===== src/rtl/mms_pkg.sv =====
// ---------------------------------------------------------------------------
// mms_pkg -- shared types for the memory-management slice.
//
// Contents:
//   vpn_t                 virtual page number (Sv39, 27 bits)
//   itlb_refill_state_e   ITLB refill controller states
//   itlb_plru_wd()        tree pseudo-LRU width for a given entry count
//   ITLB_PLRU_WD          tree pseudo-LRU width for the default entry count
//
// Build macros (defaults given here if the build does not supply them):
//   TLB_ENTRY_NUM   default ITLB entry count
//   ASID_WD         address-space identifier width
// ---------------------------------------------------------------------------
`ifndef TLB_ENTRY_NUM
`define TLB_ENTRY_NUM 4
`endif
`ifndef ASID_WD
`define ASID_WD 16
`endif

package mms_pkg;

  localparam int VPN_WD = 27;
  typedef logic [VPN_WD-1:0] vpn_t;

  typedef enum logic [2:0] {
    IDLE  = 3'd0,
    REQ   = 3'd1,
    WAIT  = 3'd2,
    FILL  = 3'd3,
    DRAIN = 3'd4
  } itlb_refill_state_e;

  // A binary tree over n leaves has n-1 internal nodes, one bit each.
  function automatic int itlb_plru_wd(input int n);
    return n - 1;
  endfunction

  localparam int ITLB_PLRU_WD = itlb_plru_wd(`TLB_ENTRY_NUM);

endpackage


===== src/rtl/itlb_victim_sel.sv =====
// ---------------------------------------------------------------------------
// itlb_victim_sel -- picks the ITLB entry to overwrite on a refill.
//
// The lowest-index entry that has not been filled since reset/flush wins.
// When every entry is valid the replacement policy decides:
//   default         round-robin pointer, advanced once per committed fill
//   ITLB_PLRU_EN    tree pseudo-LRU, touched by every hit lookup and fill
//
// Ports:
//   clk_i, rstn_i   clock, asynchronous active-low reset
//   flush_i         return the policy state to its reset value
//   valid_i         per-entry "filled since flush" bits
//   fill_i          a fill is committed this cycle at fill_idx_i
//   hit_i           a hit lookup is committed this cycle at hit_idx_i
//   victim_idx_o    entry to use for the next fill
// ---------------------------------------------------------------------------
`ifndef TLB_ENTRY_NUM
`define TLB_ENTRY_NUM 4
`endif

module itlb_victim_sel
  import mms_pkg::*;
#(
  parameter  int ENTRY_NUM = `TLB_ENTRY_NUM,
  localparam int IDX_WD    = $clog2(ENTRY_NUM)
) (
  input  logic                 clk_i,
  input  logic                 rstn_i,
  input  logic                 flush_i,
  input  logic [ENTRY_NUM-1:0] valid_i,
  input  logic                 fill_i,
  input  logic [IDX_WD-1:0]    fill_idx_i,
  input  logic                 hit_i,
  input  logic [IDX_WD-1:0]    hit_idx_i,
  output logic [IDX_WD-1:0]    victim_idx_o
);

  logic              inv_found;
  logic [IDX_WD-1:0] inv_idx;
  logic [IDX_WD-1:0] policy_idx;

  // Scanning from the top down leaves the lowest invalid index behind.
  always_comb begin
    inv_found = 1'b0;
    inv_idx   = '0;
    for (int i = ENTRY_NUM - 1; i >= 0; i--) begin
      if (!valid_i[i]) begin
        inv_found = 1'b1;
        inv_idx   = IDX_WD'(i);
      end
    end
  end

  assign victim_idx_o = inv_found ? inv_idx : policy_idx;

`ifdef ITLB_PLRU_EN
  localparam int PLRU_WD = itlb_plru_wd(ENTRY_NUM);

  logic [PLRU_WD-1:0] plru_q;
  logic [PLRU_WD-1:0] plru_d;

  // Node k has children 2k+1 / 2k+2; a 0 bit means the victim lies left.
  // Touching an entry points every node on its path at the other half.
  function automatic logic [PLRU_WD-1:0] plru_touch(
    input logic [PLRU_WD-1:0] tree,
    input logic [IDX_WD-1:0]  idx
  );
    logic [PLRU_WD-1:0] t;
    int                 node;
    logic               dir;
    t    = tree;
    node = 0;
    for (int lvl = 0; lvl < IDX_WD; lvl++) begin
      dir     = idx[IDX_WD-1-lvl];
      t[node] = ~dir;
      node    = 2 * node + 1 + int'(dir);
    end
    return t;
  endfunction

  function automatic logic [IDX_WD-1:0] plru_pick(input logic [PLRU_WD-1:0] tree);
    int node;
    node = 0;
    for (int lvl = 0; lvl < IDX_WD; lvl++) begin
      node = 2 * node + 1 + int'(tree[node]);
    end
    return IDX_WD'(node - (ENTRY_NUM - 1));
  endfunction

  // A fill and a hit can land in the same cycle; the hit is applied last.
  always_comb begin
    plru_d = plru_q;
    if (fill_i) plru_d = plru_touch(plru_d, fill_idx_i);
    if (hit_i)  plru_d = plru_touch(plru_d, hit_idx_i);
  end

  always_ff @(posedge clk_i or negedge rstn_i) begin
    if (!rstn_i)      plru_q <= '0;
    else if (flush_i) plru_q <= '0;
    else              plru_q <= plru_d;
  end

  assign policy_idx = plru_pick(plru_q);
`else
  logic [IDX_WD-1:0] rr_q;
  logic              unused_policy_in;

  // Entry count is a power of two, so the pointer wraps on its own.
  always_ff @(posedge clk_i or negedge rstn_i) begin
    if (!rstn_i)      rr_q <= '0;
    else if (flush_i) rr_q <= '0;
    else if (fill_i)  rr_q <= rr_q + 1'b1;
  end

  assign policy_idx       = rr_q;
  assign unused_policy_in = hit_i ^ (^hit_idx_i) ^ (^fill_idx_i);
`endif

endmodule


===== src/rtl/itlb_refill_ctrl.sv =====
// ---------------------------------------------------------------------------
// itlb_refill_ctrl -- ITLB miss handling: page-walk request, response wait,
// and a one-cycle fill strobe into the tag array.
//
// Build macro: ITLB_PLRU_EN selects tree pseudo-LRU replacement instead of
// the default round-robin pointer.
//
// Ports:
//   clk_i, rstn_i        clock, asynchronous active-low reset
//   tlb_flush_i          drop all ITLB state including an in-flight refill
//   lookup_valid_i       lookup this cycle (lookup_vpn_i, asid_i)
//   itlb_entry_hit_i     per-entry hit vector from the tag array
//   ptw_req_*            page-walk request (valid/ready, VPN, ASID)
//   ptw_resp_valid_i     page-walk response, ptw_resp_fault_i marks a fault
//   write_en_o           one-hot fill strobe
//   miss_busy_o          refill in progress
//   fault_o              one-cycle page-fault pulse
// ---------------------------------------------------------------------------
`ifndef TLB_ENTRY_NUM
`define TLB_ENTRY_NUM 4
`endif
`ifndef ASID_WD
`define ASID_WD 16
`endif

module itlb_refill_ctrl
  import mms_pkg::*;
#(
  parameter int ENTRY_NUM = `TLB_ENTRY_NUM
) (
  input  logic                 clk_i,
  input  logic                 rstn_i,
  input  logic                 tlb_flush_i,
  input  logic                 lookup_valid_i,
  input  vpn_t                 lookup_vpn_i,
  input  logic [`ASID_WD-1:0]  asid_i,
  input  logic [ENTRY_NUM-1:0] itlb_entry_hit_i,
  output logic                 ptw_req_valid_o,
  input  logic                 ptw_req_ready_i,
  output vpn_t                 ptw_req_vpn_o,
  output logic [`ASID_WD-1:0]  ptw_req_asid_o,
  input  logic                 ptw_resp_valid_i,
  input  logic                 ptw_resp_fault_i,
  output logic [ENTRY_NUM-1:0] write_en_o,
  output logic                 miss_busy_o,
  output logic                 fault_o
);

  localparam int IDX_WD = $clog2(ENTRY_NUM);

  itlb_refill_state_e state_q, state_d;

  vpn_t                 vpn_q;
  logic [`ASID_WD-1:0]  asid_q;
  logic [ENTRY_NUM-1:0] valid_q;
  logic [IDX_WD-1:0]    victim_q;
  logic [IDX_WD-1:0]    victim_idx;
  logic [IDX_WD-1:0]    hit_idx;
  logic                 fault_q;

  logic lookup_hit;
  logic miss_start;
  logic hit_commit;
  logic enter_fill;
  logic fill_commit;
  logic fault_set;

  // A flush in any state wins over whatever the same cycle would commit.
  assign lookup_hit  = |itlb_entry_hit_i;
  assign miss_start  = (state_q == IDLE) && lookup_valid_i && !lookup_hit && !tlb_flush_i;
  assign hit_commit  = (state_q == IDLE) && lookup_valid_i &&  lookup_hit && !tlb_flush_i;
  assign enter_fill  = (state_q == WAIT) && ptw_resp_valid_i && !ptw_resp_fault_i && !tlb_flush_i;
  assign fault_set   = (state_q == WAIT) && ptw_resp_valid_i &&  ptw_resp_fault_i && !tlb_flush_i;
  assign fill_commit = (state_q == FILL) && !tlb_flush_i;

  // Lowest set bit of the hit vector names the touched entry.
  always_comb begin
    hit_idx = '0;
    for (int i = ENTRY_NUM - 1; i >= 0; i--) begin
      if (itlb_entry_hit_i[i]) hit_idx = IDX_WD'(i);
    end
  end

  itlb_victim_sel #(
    .ENTRY_NUM (ENTRY_NUM)
  ) u_victim_sel (
    .clk_i        (clk_i),
    .rstn_i       (rstn_i),
    .flush_i      (tlb_flush_i),
    .valid_i      (valid_q),
    .fill_i       (fill_commit),
    .fill_idx_i   (victim_q),
    .hit_i        (hit_commit),
    .hit_idx_i    (hit_idx),
    .victim_idx_o (victim_idx)
  );

  always_ff @(posedge clk_i or negedge rstn_i) begin
    if (!rstn_i) begin
      state_q <= IDLE;
    end else begin
      state_q <= state_d;
    end
  end

  // Request payload, victim and fault pulse are all registered so the
  // page-walk request stays stable while it waits for ready.
  always_ff @(posedge clk_i or negedge rstn_i) begin
    if (!rstn_i) begin
      vpn_q    <= '0;
      asid_q   <= '0;
      victim_q <= '0;
      fault_q  <= 1'b0;
      valid_q  <= '0;
    end else begin
      fault_q <= fault_set;
      if (miss_start) begin
        vpn_q  <= lookup_vpn_i;
        asid_q <= asid_i;
      end
      if (enter_fill) victim_q <= victim_idx;
      if (tlb_flush_i)      valid_q           <= '0;
      else if (fill_commit) valid_q[victim_q] <= 1'b1;
    end
  end

  // A handshake that completes in the same cycle as a flush leaves a walk
  // outstanding, so its response still has to be drained.
  always_comb begin
    state_d         = state_q;
    ptw_req_valid_o = (state_q == REQ);
    miss_busy_o     = (state_q != IDLE);
    fault_o         = fault_q;
    write_en_o      = '0;
    if (fill_commit) write_en_o[victim_q] = 1'b1;

    unique case (state_q)
      IDLE: begin
        if (miss_start) state_d = REQ;
      end
      REQ: begin
        if (ptw_req_ready_i)  state_d = tlb_flush_i ? DRAIN : WAIT;
        else if (tlb_flush_i) state_d = IDLE;
      end
      WAIT: begin
        if (ptw_resp_valid_i)  state_d = (tlb_flush_i || ptw_resp_fault_i) ? IDLE : FILL;
        else if (tlb_flush_i)  state_d = DRAIN;
      end
      FILL: begin
        state_d = IDLE;
      end
      DRAIN: begin
        if (ptw_resp_valid_i) state_d = IDLE;
      end
      default: begin
        state_d = IDLE;
      end
    endcase
  end

  assign ptw_req_vpn_o  = vpn_q;
  assign ptw_req_asid_o = asid_q;

endmodule

===== config.mk =====
export PLATFORM = ihp-sg13g2
export DESIGN_NAME = itlb_refill_ctrl
export DESIGN_NICKNAME = d
export VERILOG_FILES = /design/src/rtl/mms_pkg.sv /design/src/rtl/itlb_victim_sel.sv /design/src/rtl/itlb_refill_ctrl.sv
export SDC_FILE = /design/constraint.sdc
export NUM_CORES = 1
export LEC_CHECK = 0
export ABC_AREA = 1
export BUFFER_PORTS_ARGS = -buffer_cell sg13g2_buf_2
export CORE_MARGIN = 24
export CORE_UTILIZATION = 40
export DETAILED_ROUTE_END_ITERATION = 12
export PLACE_DENSITY = 0.72
export REMOVE_ABC_BUFFERS = 1
export SLEW_MARGIN = 0
export SYNTH_ARGS = -nofsm -noshare
export SYNTH_HDL_FRONTEND = slang
export SYNTH_SLANG_ARGS = --single-unit

===== constraint.sdc =====
create_clock -name clk_i -period 0.8 [get_ports clk_i]
set_input_delay 0.16 -clock clk_i [delete_from_list [all_inputs] [get_ports clk_i]]
set_output_delay 0.16 -clock clk_i [all_outputs]
set_load 0.01 [all_outputs]

==> results of run 1 <==
## synthesized netlist by cell type
| cell | instances | area (um2) |
|---|---|---|
| dfrbpq_1 | 55 | 2690 |
| mux2_1 | 40 | 726 |
| inv_1 | 16 | 87.1 |
| nand2_1 | 16 | 116 |
| nand3_1 | 12 | 109 |
| a21oi_1 | 7 | 63.5 |
| nor2_1 | 6 | 43.5 |
| o21ai_1 | 5 | 45.4 |
| buf_16 | 4 | 181 |
| inv_2 | 4 | 29.0 |
| nor2_2 | 4 | 43.5 |
| mux2_2 | 3 | 59.9 |
| nand2_2 | 3 | 32.7 |
| nor2b_1 | 2 | 18.1 |
| nor3_1 | 2 | 18.1 |
| nor3_2 | 2 | 32.7 |
| buf_8 | 1 | 23.6 |
| nand4_1 | 1 | 10.9 |
| nor2b_2 | 1 | 12.7 |
| nor4_2 | 1 | 21.8 |
## flip-flops by register name, summed over array words and instances, names as in the netlist
register and cells:
fault_o 1, ptw_req_asid_o 16, ptw_req_vpn_o 27, state_q 3, u_victim_sel.policy_idx 2, valid_q 4
victim_q 2
## logic make-up (layout without fill, tap and decap cells)
family | count (synthesis) | in the layout | share of synthesized area (%)
AOI/OAI and AO/OA | 12 | 12 | 2.49
buffers and inverters | 25 | 192 | 7.35
DFF | 55 | 55 | 61.7
muxes | 43 | 43 | 18.0
and+or+nand+nor | 50 | 50 | 10.5
## layout by cell type, fill, tap and decap left out, types with 5 or more instances in the layout
cell / n
a21oi_1: 6
nand2_1: 12
nor2_2: 6
buf_1: 30
buf_4: 12
dfrbpq_1: 53
o21ai_1: 5
mux2_1: 40
nand3_1: 12
nand2_2: 7
inv_1: 16
buf_8: 13
buf_2: 112
## per-layer routing
layer / routed length, um / global-route usage (%) / up-vias
Metal5: 0 / 0 / -
Metal4: 142 / 0 / 0
Metal2: 5230 / 14.0 / 801
Metal1: - / - / 1004
Metal3: 4400 / 9.22 / 21
## power by group
group | switching (mW) | total [mW] | internal (mW)
combinational | 0.995 | 2.26 | 1.27
clock | 0.531 | 0.950 | 0.419
sequential | 0.310 | 5.26 | 4.95
total | 1.84 | 8.47 | 6.63
## layout make-up
class / instances / area (um2) / area share, %
sequential: 55 / 2700 / 44.2
timing repair buffer: 162 / 1770 / 28.9
multi-input combinational: 105 / 1380 / 22.7
clock buffer: 9 / 131 / 2.14
inverter: 20 / 125 / 2.05
clock inverter: 1 / 5.44 / 0.0891
## per-stage QoR
stage          power (mW)  utilization [%]  hold WS [ns]
6_report             8.47             59.7         0.120
3_5_place_dp         7.28             54.7         0.294
3_3_place_gp         7.23             54.7         0.291
4_1_cts              8.43             59.3         0.102
5_1_grt              8.90             59.7        0.0971
2_1_floorplan        6.14                -         0.213
## worst min-delay path, delay by kind of cell
family	cells	cell delay, ns
buffers and inverters	2	0.11
and+or+nand+nor	1	0.04
## repair_timing
item | CTS | global route
resized for setup | 24 | 16
setup buffers | 30 | 4
endpoints found under the setup margin | 60 | 60
pin swaps | 11 | 6
## how the worst max path moves through the flow
stage / startpoint / to / slack (ns) / cells after the start
after global routing: state_q[0] / write_en_o[0] / -0.40 / 6
final: state_q[1] / miss_busy_o / -0.29 / 6
after CTS: state_q[0] / write_en_o[0] / -0.34 / 6
after detailed placement: tlb_flush_i / ptw_req_vpn_o[6] / -0.18 / 7
after floorplan: state_q[2] / ptw_req_vpn_o[17] / -0.51 / 3
after global placement: tlb_flush_i / ptw_req_vpn_o[22] / -0.16 / 7
==> run metrics, run 1 <==
WP buf/inv 5; Well Taps 0; remaining global-route overflow 0; H-tree depth 3; layout filler cell count 530; nets@finish 407; area grow syn2layout 39.8%; fmax 0.914 GHz; sequential area share after synthesis 61.7%; register bit count reported by yosys 55; Slew Limit Headroom slightly above 90%; CTS Sinks 55; Critical Path Fanout Max 2; cell family with most CP delay buffers and inverters; Starting Density 42.7%; reg2reg end state_q[2]; worst-path cell chain buf_2 > buf_2 > nor3_2 > buf_2 > inv_4 > buf_8; leakage power 306 nW; Placed Cells 330; hpwl dp 7.90 mm; Final Critical Period 1.09 ns; Yosys cell types 20; share of cells above drive strength 1 between 40% and 50%; largest net degree at the start of global routing 9; worst-skew pair later-pin latency 0.22 ns; max-fanout violation count 0; Clock Tree Root buf_4; Most Frequent Cell on Critical Path buf_2; Max Cap Viol 0; CTS tree done; Arrival @ worst endpoint 0.93 ns; Die Width 153 um; outcome finished, violations left; diode count 0; Core Region ~0.010 mm2; RSZ-0062 raised after global routing yes; CP required 0.64 ns; setup_tns -12.93 ns; Die Span Y around 150 um; Port Buffers 103; DRC viols 0; gpl congestion 0.549; initial DRC count 92; failing checks negative setup slack; Worst setup EP type output pin; Setup crit start kind register; via/cell ratio 5.19; Final Skew ~0.0037 ns; non-filler cells, final 352; Final Max Tran Viols 0; VDD IR-drop max approximately 19 mV; GRT Util Overall 5.67%; TritonRoute pass-1 iters 4; # IOs 104; Yosys warning count 1; hold_sp ptw_resp_fault_i; vias in the first global route about 2000; Worst R2R Path Depth 10; vias after detailed routing 1826; Mapped Area 0.00437 mm2; Hold Vio Cnt, Final 0; Final Setup Violations 60; Hold Path Depth 3; PnR worst setup slack -0.294 ns; Antenna Nets Post-Route 0; Worst Hold Class in2reg; pre-CTS WS -0.178 ns; CTS buffer count 9; Rows 26; Clock transition at path regs around 0.050 ns; Hold Path Sink fault_o; antenna violations before repair 0; syn avg cell area 23.6 um2; total wire length 9.78 mm; Crit Path Class reg2out; drt wl/cell about 28 um; Finished Cell Area 0.00611 mm2; Cell Pwr Density roughly 1400 mW/mm2; global-route wire length before repair 14.7 mm; RR Startpoint state_q[1]; CP max stage delay 0.20 ns; crit share post-route 137%; Slowest-stage cell, CP dfrbpq_2; Max Root-Sink Buffers 2; worst reg-to-reg setup slack -0.28 ns; Gate Count Post-Synth 185; Die ar. 0.0233 mm2; placed cell area 0.00560 mm2; worst slew pin tran 0.165 ns; Hold Buf Count CTS 0
No activity file was read; power rests on OpenSTA's default activity.
==> run 2, diff against run 1 <==
Settings changed: PLACE_DENSITY 0.72 to 0.71, SYNTH_HIERARCHICAL set to 1.
==> run 2 against run 1 <==
- the flow still finishes with violations (negative setup slack)
- first-iteration DRC count shrank 38%
- die area grew 0.97%
- hold slack lost 0.038 ns
- core utilization grew 0.65 points
- cell count grew 25%
- worst setup slack is essentially flat
- register-to-register slack is essentially flat
- via count grew 22%
- fmax is essentially flat
- critical path type is now reg2reg
- largest power group unchanged
- highest routed layer unchanged
==> run metrics, run 2 <==
outcome finished, violations left; failing checks negative setup slack; nets@finish 496 (+22%); crit share post-route 137% (about the same); worst slew pin tran 0.237 ns (+0.0719 ns); share of cells above drive strength 1 42.6% (-5.7 points); diode count 0 (unchanged); DRC viols 0 (unchanged); Final Skew 0.00596 ns (+0.00228 ns); Arrival @ worst endpoint 1.19 ns (+0.26 ns); max-fanout violation count 0 (unchanged); Yosys warning count 4 (+3); Rows 27 (+3.8%); largest net degree at the start of global routing 9 (unchanged); Antenna Nets Post-Route 0 (unchanged); Starting Density 41.3% (-1.4 points); Hold Vio Cnt, Final 0 (unchanged); max reg flops 27 (unchanged); drt wl/cell 23.7 um (-15%); Die Span Y 153 um (+0.48%); global-route wire length before repair 15.7 mm (+7.1%); total wire length 10.4 mm (+6.7%); CTS tree done; CTS buffer count 9 (unchanged); Die Width 153 um (+0.48%); Int Power 6.45 mW (-2.8%); Total Power 8.49 mW (+0.26%); layout filler cell count 579 (+9.2%); syn avg cell area 16.4 um2 (-31%); initial DRC count 57 (-38%); remaining global-route overflow 0 (unchanged); register area 0.00270 mm2 (about the same); Crit Path Class reg2reg; Setup crit start kind register; CP required 0.90 ns (+0.26 ns); antenna violations before repair 0 (unchanged); H-tree depth 3 (unchanged); GRT Util Overall 6.00% (+0.33 points); leakage power 312 nW (+2.0%); combined area of the multi-input logic cells 0.00134 mm2 (-2.9%); vias in the first global route 2298 (+14%); Mapped Area 0.00443 mm2 (+1.4%); Max Root-Sink Buffers 2 (unchanged); vias after detailed routing 2222 (+22%); Comb pwr share 26.7% (about the same); fin util 60.3% (+0.65 points); CTS Sinks 55 (unchanged); VDD IR-drop max 24.3 mV (+28%); Max Cap Viol 0 (unchanged); Core Region 0.0107 mm2 (+4.8%); Cell Pwr Density 1310 mW/mm2 (-5.4%); commonest non-fill, non-tap cell in the layout buf_2; PnR worst setup slack -0.293 ns (+0.000473 ns); RSZ-0062 raised after global routing yes; TritonRoute pass-1 iters 4 (unchanged); Net Sw Frac 24.1% (+2.4 points); Worst Hold Class in2reg; Clock transition at path regs 0.05 ns (about the same); P_sw 2.05 mW (+11%); Die ar. 0.0235 mm2 (+0.97%); most frequent cells in the layout buf_2, nand2_1, dfrbpq_1, inv_1, o21ai_1; Gate Count Post-Synth 270 (+46%); # IOs 104 (unchanged); via/cell ratio 5.04 (-2.9%); Well Taps 0 (unchanged); Final Setup Violations 60 (unchanged); worst-skew pair later-pin latency 0.23 ns (about the same); Clock Tree Root buf_4; Worst setup EP type register; Critical Path Fanout Max 6 (+4); hpwl dp 8.15 mm (+3.3%); gpl congestion 0.543 (-1.1%); Reg power frac 61.7% (-0.4 points); area grow syn2layout 46.1%; Final Max Tran Viols 0 (unchanged); Final Critical Period 1.09 ns (-0.000473 ns); fmax 0.915 GHz (about the same); Slew Limit Headroom 90.6% (-2.9 points); Port Buffers 103 (unchanged); clock power share 11.6% (+0.4 points)
## run 2: worst max-delay path, cell delays in order (launching register included)
cell	delay, ns
dfrbpq_2	0.21
nor2_2	0.08
nand2_2	0.08
inv_2	0.03
nand4_1	0.15
buf_2	0.15
buf_8	0.09
buf_16	0.07
o21ai_1	0.10
## run 2: path summary, 6_finish.rpt
kind,from,to,slack [ns],cells after the start
max,state_q[0],ptw_req_vpn_o[18],-0.29,8
min,ptw_resp_fault_i,fault_o,0.08,2
max reg2reg,state_q[0],ptw_req_vpn_o[18],-0.29,8
min reg2reg,ptw_req_vpn_o[5],ptw_req_vpn_o[5],0.29,2
max in group asynchronous,rstn_i,ptw_req_asid_o[11],0.37,2
min in group asynchronous,rstn_i,ptw_req_vpn_o[0],0.21,2
## run 2: stage by stage
step                hold WS [ns]  worst slack (ns)  instances  TNS (ns)  area [um2]
floorplan                  0.219             -2.28        260    -98.95        4270
global placement           0.276            -0.244        416    -11.01        5790
detailed placement         0.279            -0.302        416    -12.96        5790
CTS                       0.0724            -0.282        443    -13.32        6360
global route              0.0583            -0.384        441    -19.80        6470
finish                    0.0823            -0.293        441    -14.05        6470
## run 2: area by class of cell
cell class	count	area share [%]
Timing Repair Buffer	171	30.4
Multi-Input combinational cell	149	20.8
Inverter	56	4.99
Clock buffer	9	2.02
Sequential cell	55	41.7
Clock inverter	1	0.0841
## run 2: routing by layer
layer,share of wire [%],track usage (%),wire [um],up-vias
Metal4,1.0,0,105,0
Metal1,-,-,-,1221
Metal3,41,8.94,4250,23
Metal2,58,15.9,6080,978
Metal5,0,0,0,-
## run 2: what timing repair did
item	in CTS	in global routing
pin swaps	18	20
hold buffers	0	0
gates resized for setup	42	22
endpoints found under the setup margin	60	61
setup buffers	40	11
## run 2: power by group through the flow
| stage | clock (mW) | sequential, mW | combinational [mW] |
|---|---|---|---|
| after floorplan | 0 | 5.37 | 0.693 |
| after global placement | 0 | 5.23 | 1.95 |
| after detailed placement | 0 | 5.26 | 1.99 |
| after CTS | 1.02 | 5.23 | 2.15 |
| after global routing | 1.12 | 5.30 | 2.52 |
| final | 0.989 | 5.24 | 2.27 |
==> run 3, diff against run 2 <==
Settings changed: CELL_PAD_IN_SITES_DETAIL_PLACEMENT set to 1, CELL_PAD_IN_SITES_GLOBAL_PLACEMENT set to 1, CORE_UTILIZATION 40 to 34, PLACE_DENSITY 0.71 to 0.78.
==> run 3 against run 2 <==
- the flow still finishes with violations (negative setup slack)
- cell count is 2.0% higher
- global-route usage is 0.19 points higher
- die area is 12% higher
- sequential share of layout area is 1.3 points lower
- clock skew hardly changed
- flip-flop and latch count stayed put
- critical endpoint is now ptw_req_vpn_o[22]
- largest cell class unchanged
- largest power group unchanged
==> run metrics, run 3 (same netlist as run 2, synthesis figures left out) <==
Max Root-Sink Buffers 2 (unchanged); Hold Buf Count CTS 0 (unchanged); vias after detailed routing 2296 (+3.3%); drt wl/cell 26.7 um (+13%); Worst setup EP type register; Core Region 0.0125 mm2 (+16%); worst-skew pair later-pin latency 0.23 ns (about the same); remaining global-route overflow 0 (unchanged); Clock transition at path regs 0.05 ns (about the same); outcome finished, violations left; commonest non-fill, non-tap cell in the layout buf_2; via/cell ratio 5.10 (+1.3%); CTS Sinks 55 (unchanged); setup_tns -15.19 ns (-1.15 ns); Crit Path Class reg2reg; Setup crit start kind register; Port Buffers 103 (unchanged); area grow syn2layout 50.8%; share of cells above drive strength 1 42.2% (-0.41 points); layout filler cell count 858 (+48%); Slew Limit Headroom 94.2% (+3.7 points); Starting Density 35.5% (-5.8 points); Rows 29 (+7.4%); RSZ-0062 raised after global routing yes; global-route wire length before repair 18.0 mm (+14%); Die Span Y 162 um (+5.8%); Die ar. 0.0263 mm2 (+12%); Die Width 162 um (+5.8%); crit share post-route 141% (+3.8 points); hpwl dp 9.27 mm (+14%); Well Taps 0 (unchanged); Antenna Nets Post-Route 0 (unchanged); # IOs 104 (unchanged); leakage power 366 nW (+17%); most frequent cells in the layout buf_2, nand2_1, dfrbpq_1, inv_1, o21ai_1; largest net degree at the start of global routing 9 (unchanged); max-fanout violation count 0 (unchanged); CTS tree done; gpl congestion 0.546 (+0.44%); Placed Cells 419 (+0.72%); Clock Tree Root buf_4; TritonRoute pass-1 iters 4 (unchanged); Final Max Tran Viols 0 (unchanged); CP required 0.90 ns (about the same); nets@finish 505 (+1.8%); total wire length 12.0 mm (+15%); Final Skew 0.00635 ns (+0.000391 ns); failing checks negative setup slack; Cell Pwr Density 1270 mW/mm2 (-3.0%); worst slew pin tran 0.145 ns (-0.0919 ns); Final Critical Period 1.12 ns (+0.0306 ns); diode count 0 (unchanged); Arrival @ worst endpoint 1.22 ns (+0.03 ns); initial DRC count 78 (+37%); DRC viols 0 (unchanged); vias in the first global route 2490 (+8.4%); fmax 0.890 GHz (-2.7%); Max Cap Viol 0 (unchanged); H-tree depth 3 (unchanged); GRT Util Overall 6.19% (+0.19 points); CTS buffer count 9 (unchanged); non-filler cells, final 450 (+2.0%); antenna violations before repair 0 (unchanged); Final Setup Violations 61 (+1.7%); Worst Hold Class in2reg; VDD IR-drop max 14.1 mV (-42%); PnR worst setup slack -0.324 ns (-0.0306 ns); Critical Path Fanout Max 8 (+2); max reg flops 27 (unchanged); Hold Vio Cnt, Final 0 (unchanged); pre-CTS WS -0.324 ns (-0.0218 ns); Total Power 8.50 mW (+0.12%)
-- run 3: changes by cell type in the layout (fill, tap and decap cells not counted), sizes merged --
| cell | before | now |
|---|---|---|
| buf | 180 | 189 |
-- run 3: path summary, 6_finish.rpt --
kind	start	cells past startpoint	slack (ns)	end
max	state_q[2]	9	-0.32	ptw_req_vpn_o[22]
max in group asynchronous	rstn_i	3	0.39	ptw_req_asid_o[0]
max reg2reg	state_q[2]	9	-0.32	ptw_req_vpn_o[22]
min in group asynchronous	rstn_i	2	0.20	ptw_req_vpn_o[9]
min reg2reg	ptw_req_vpn_o[6]	2	0.29	ptw_req_vpn_o[6]
min	ptw_resp_fault_i	2	0.09	fault_o
-- run 3: worst max-delay path: stages, from the launching register on --
cell      delay, ns
dfrbpq_2       0.20
nor2_2         0.08
nand2_2        0.07
inv_2          0.04
nand4_1        0.12
buf_2          0.13
buf_4          0.09
buf_16         0.08
buf_16         0.08
o21ai_1        0.11
-- run 3: routing by layer --
metal | wire [um] | global-route usage [%]
Metal3 | 4870 | 8.74
Metal2 | 7040 | 17.0
Metal5 | 0 | 0
Metal4 | 94 | 0
-- run 3: layout make-up --
cell class	count	area, um2	share of cell area (%)
inverters	56	316	4.73
flip-flops and latches	55	2700	40.4
clock buffers	9	131	1.96
repair buffers	180	2190	32.8
multi-input cells	149	1340	20.1
clock inverters	1	5.44	0.0815
-- run 3: stage by stage --
| step | util (%) | hold slack, ns | cell area, um2 |
|---|---|---|---|
| after global placement | 46.2 | 0.276 | 5770 |
| final | 53.6 | 0.0878 | 6680 |
| after global routing | 53.6 | 0.0580 | 6680 |
| after detailed placement | 46.2 | 0.280 | 5770 |
| after CTS | 53.1 | 0.0702 | 6620 |
| after floorplan | - | 0.219 | 4270 |
-- run 3: report_power, final --
group          internal, mW  switching (mW)
Combinational          1.08            1.19
Clock                 0.420           0.585
Sequential             4.92           0.317
-- run 3: what timing repair did --
action | 4_1_cts | 5_1_grt
resized for setup | 59 | 20
pin swaps | 23 | 27
setup buffers | 35 | 11
setup endpoints to repair | 60 | 61
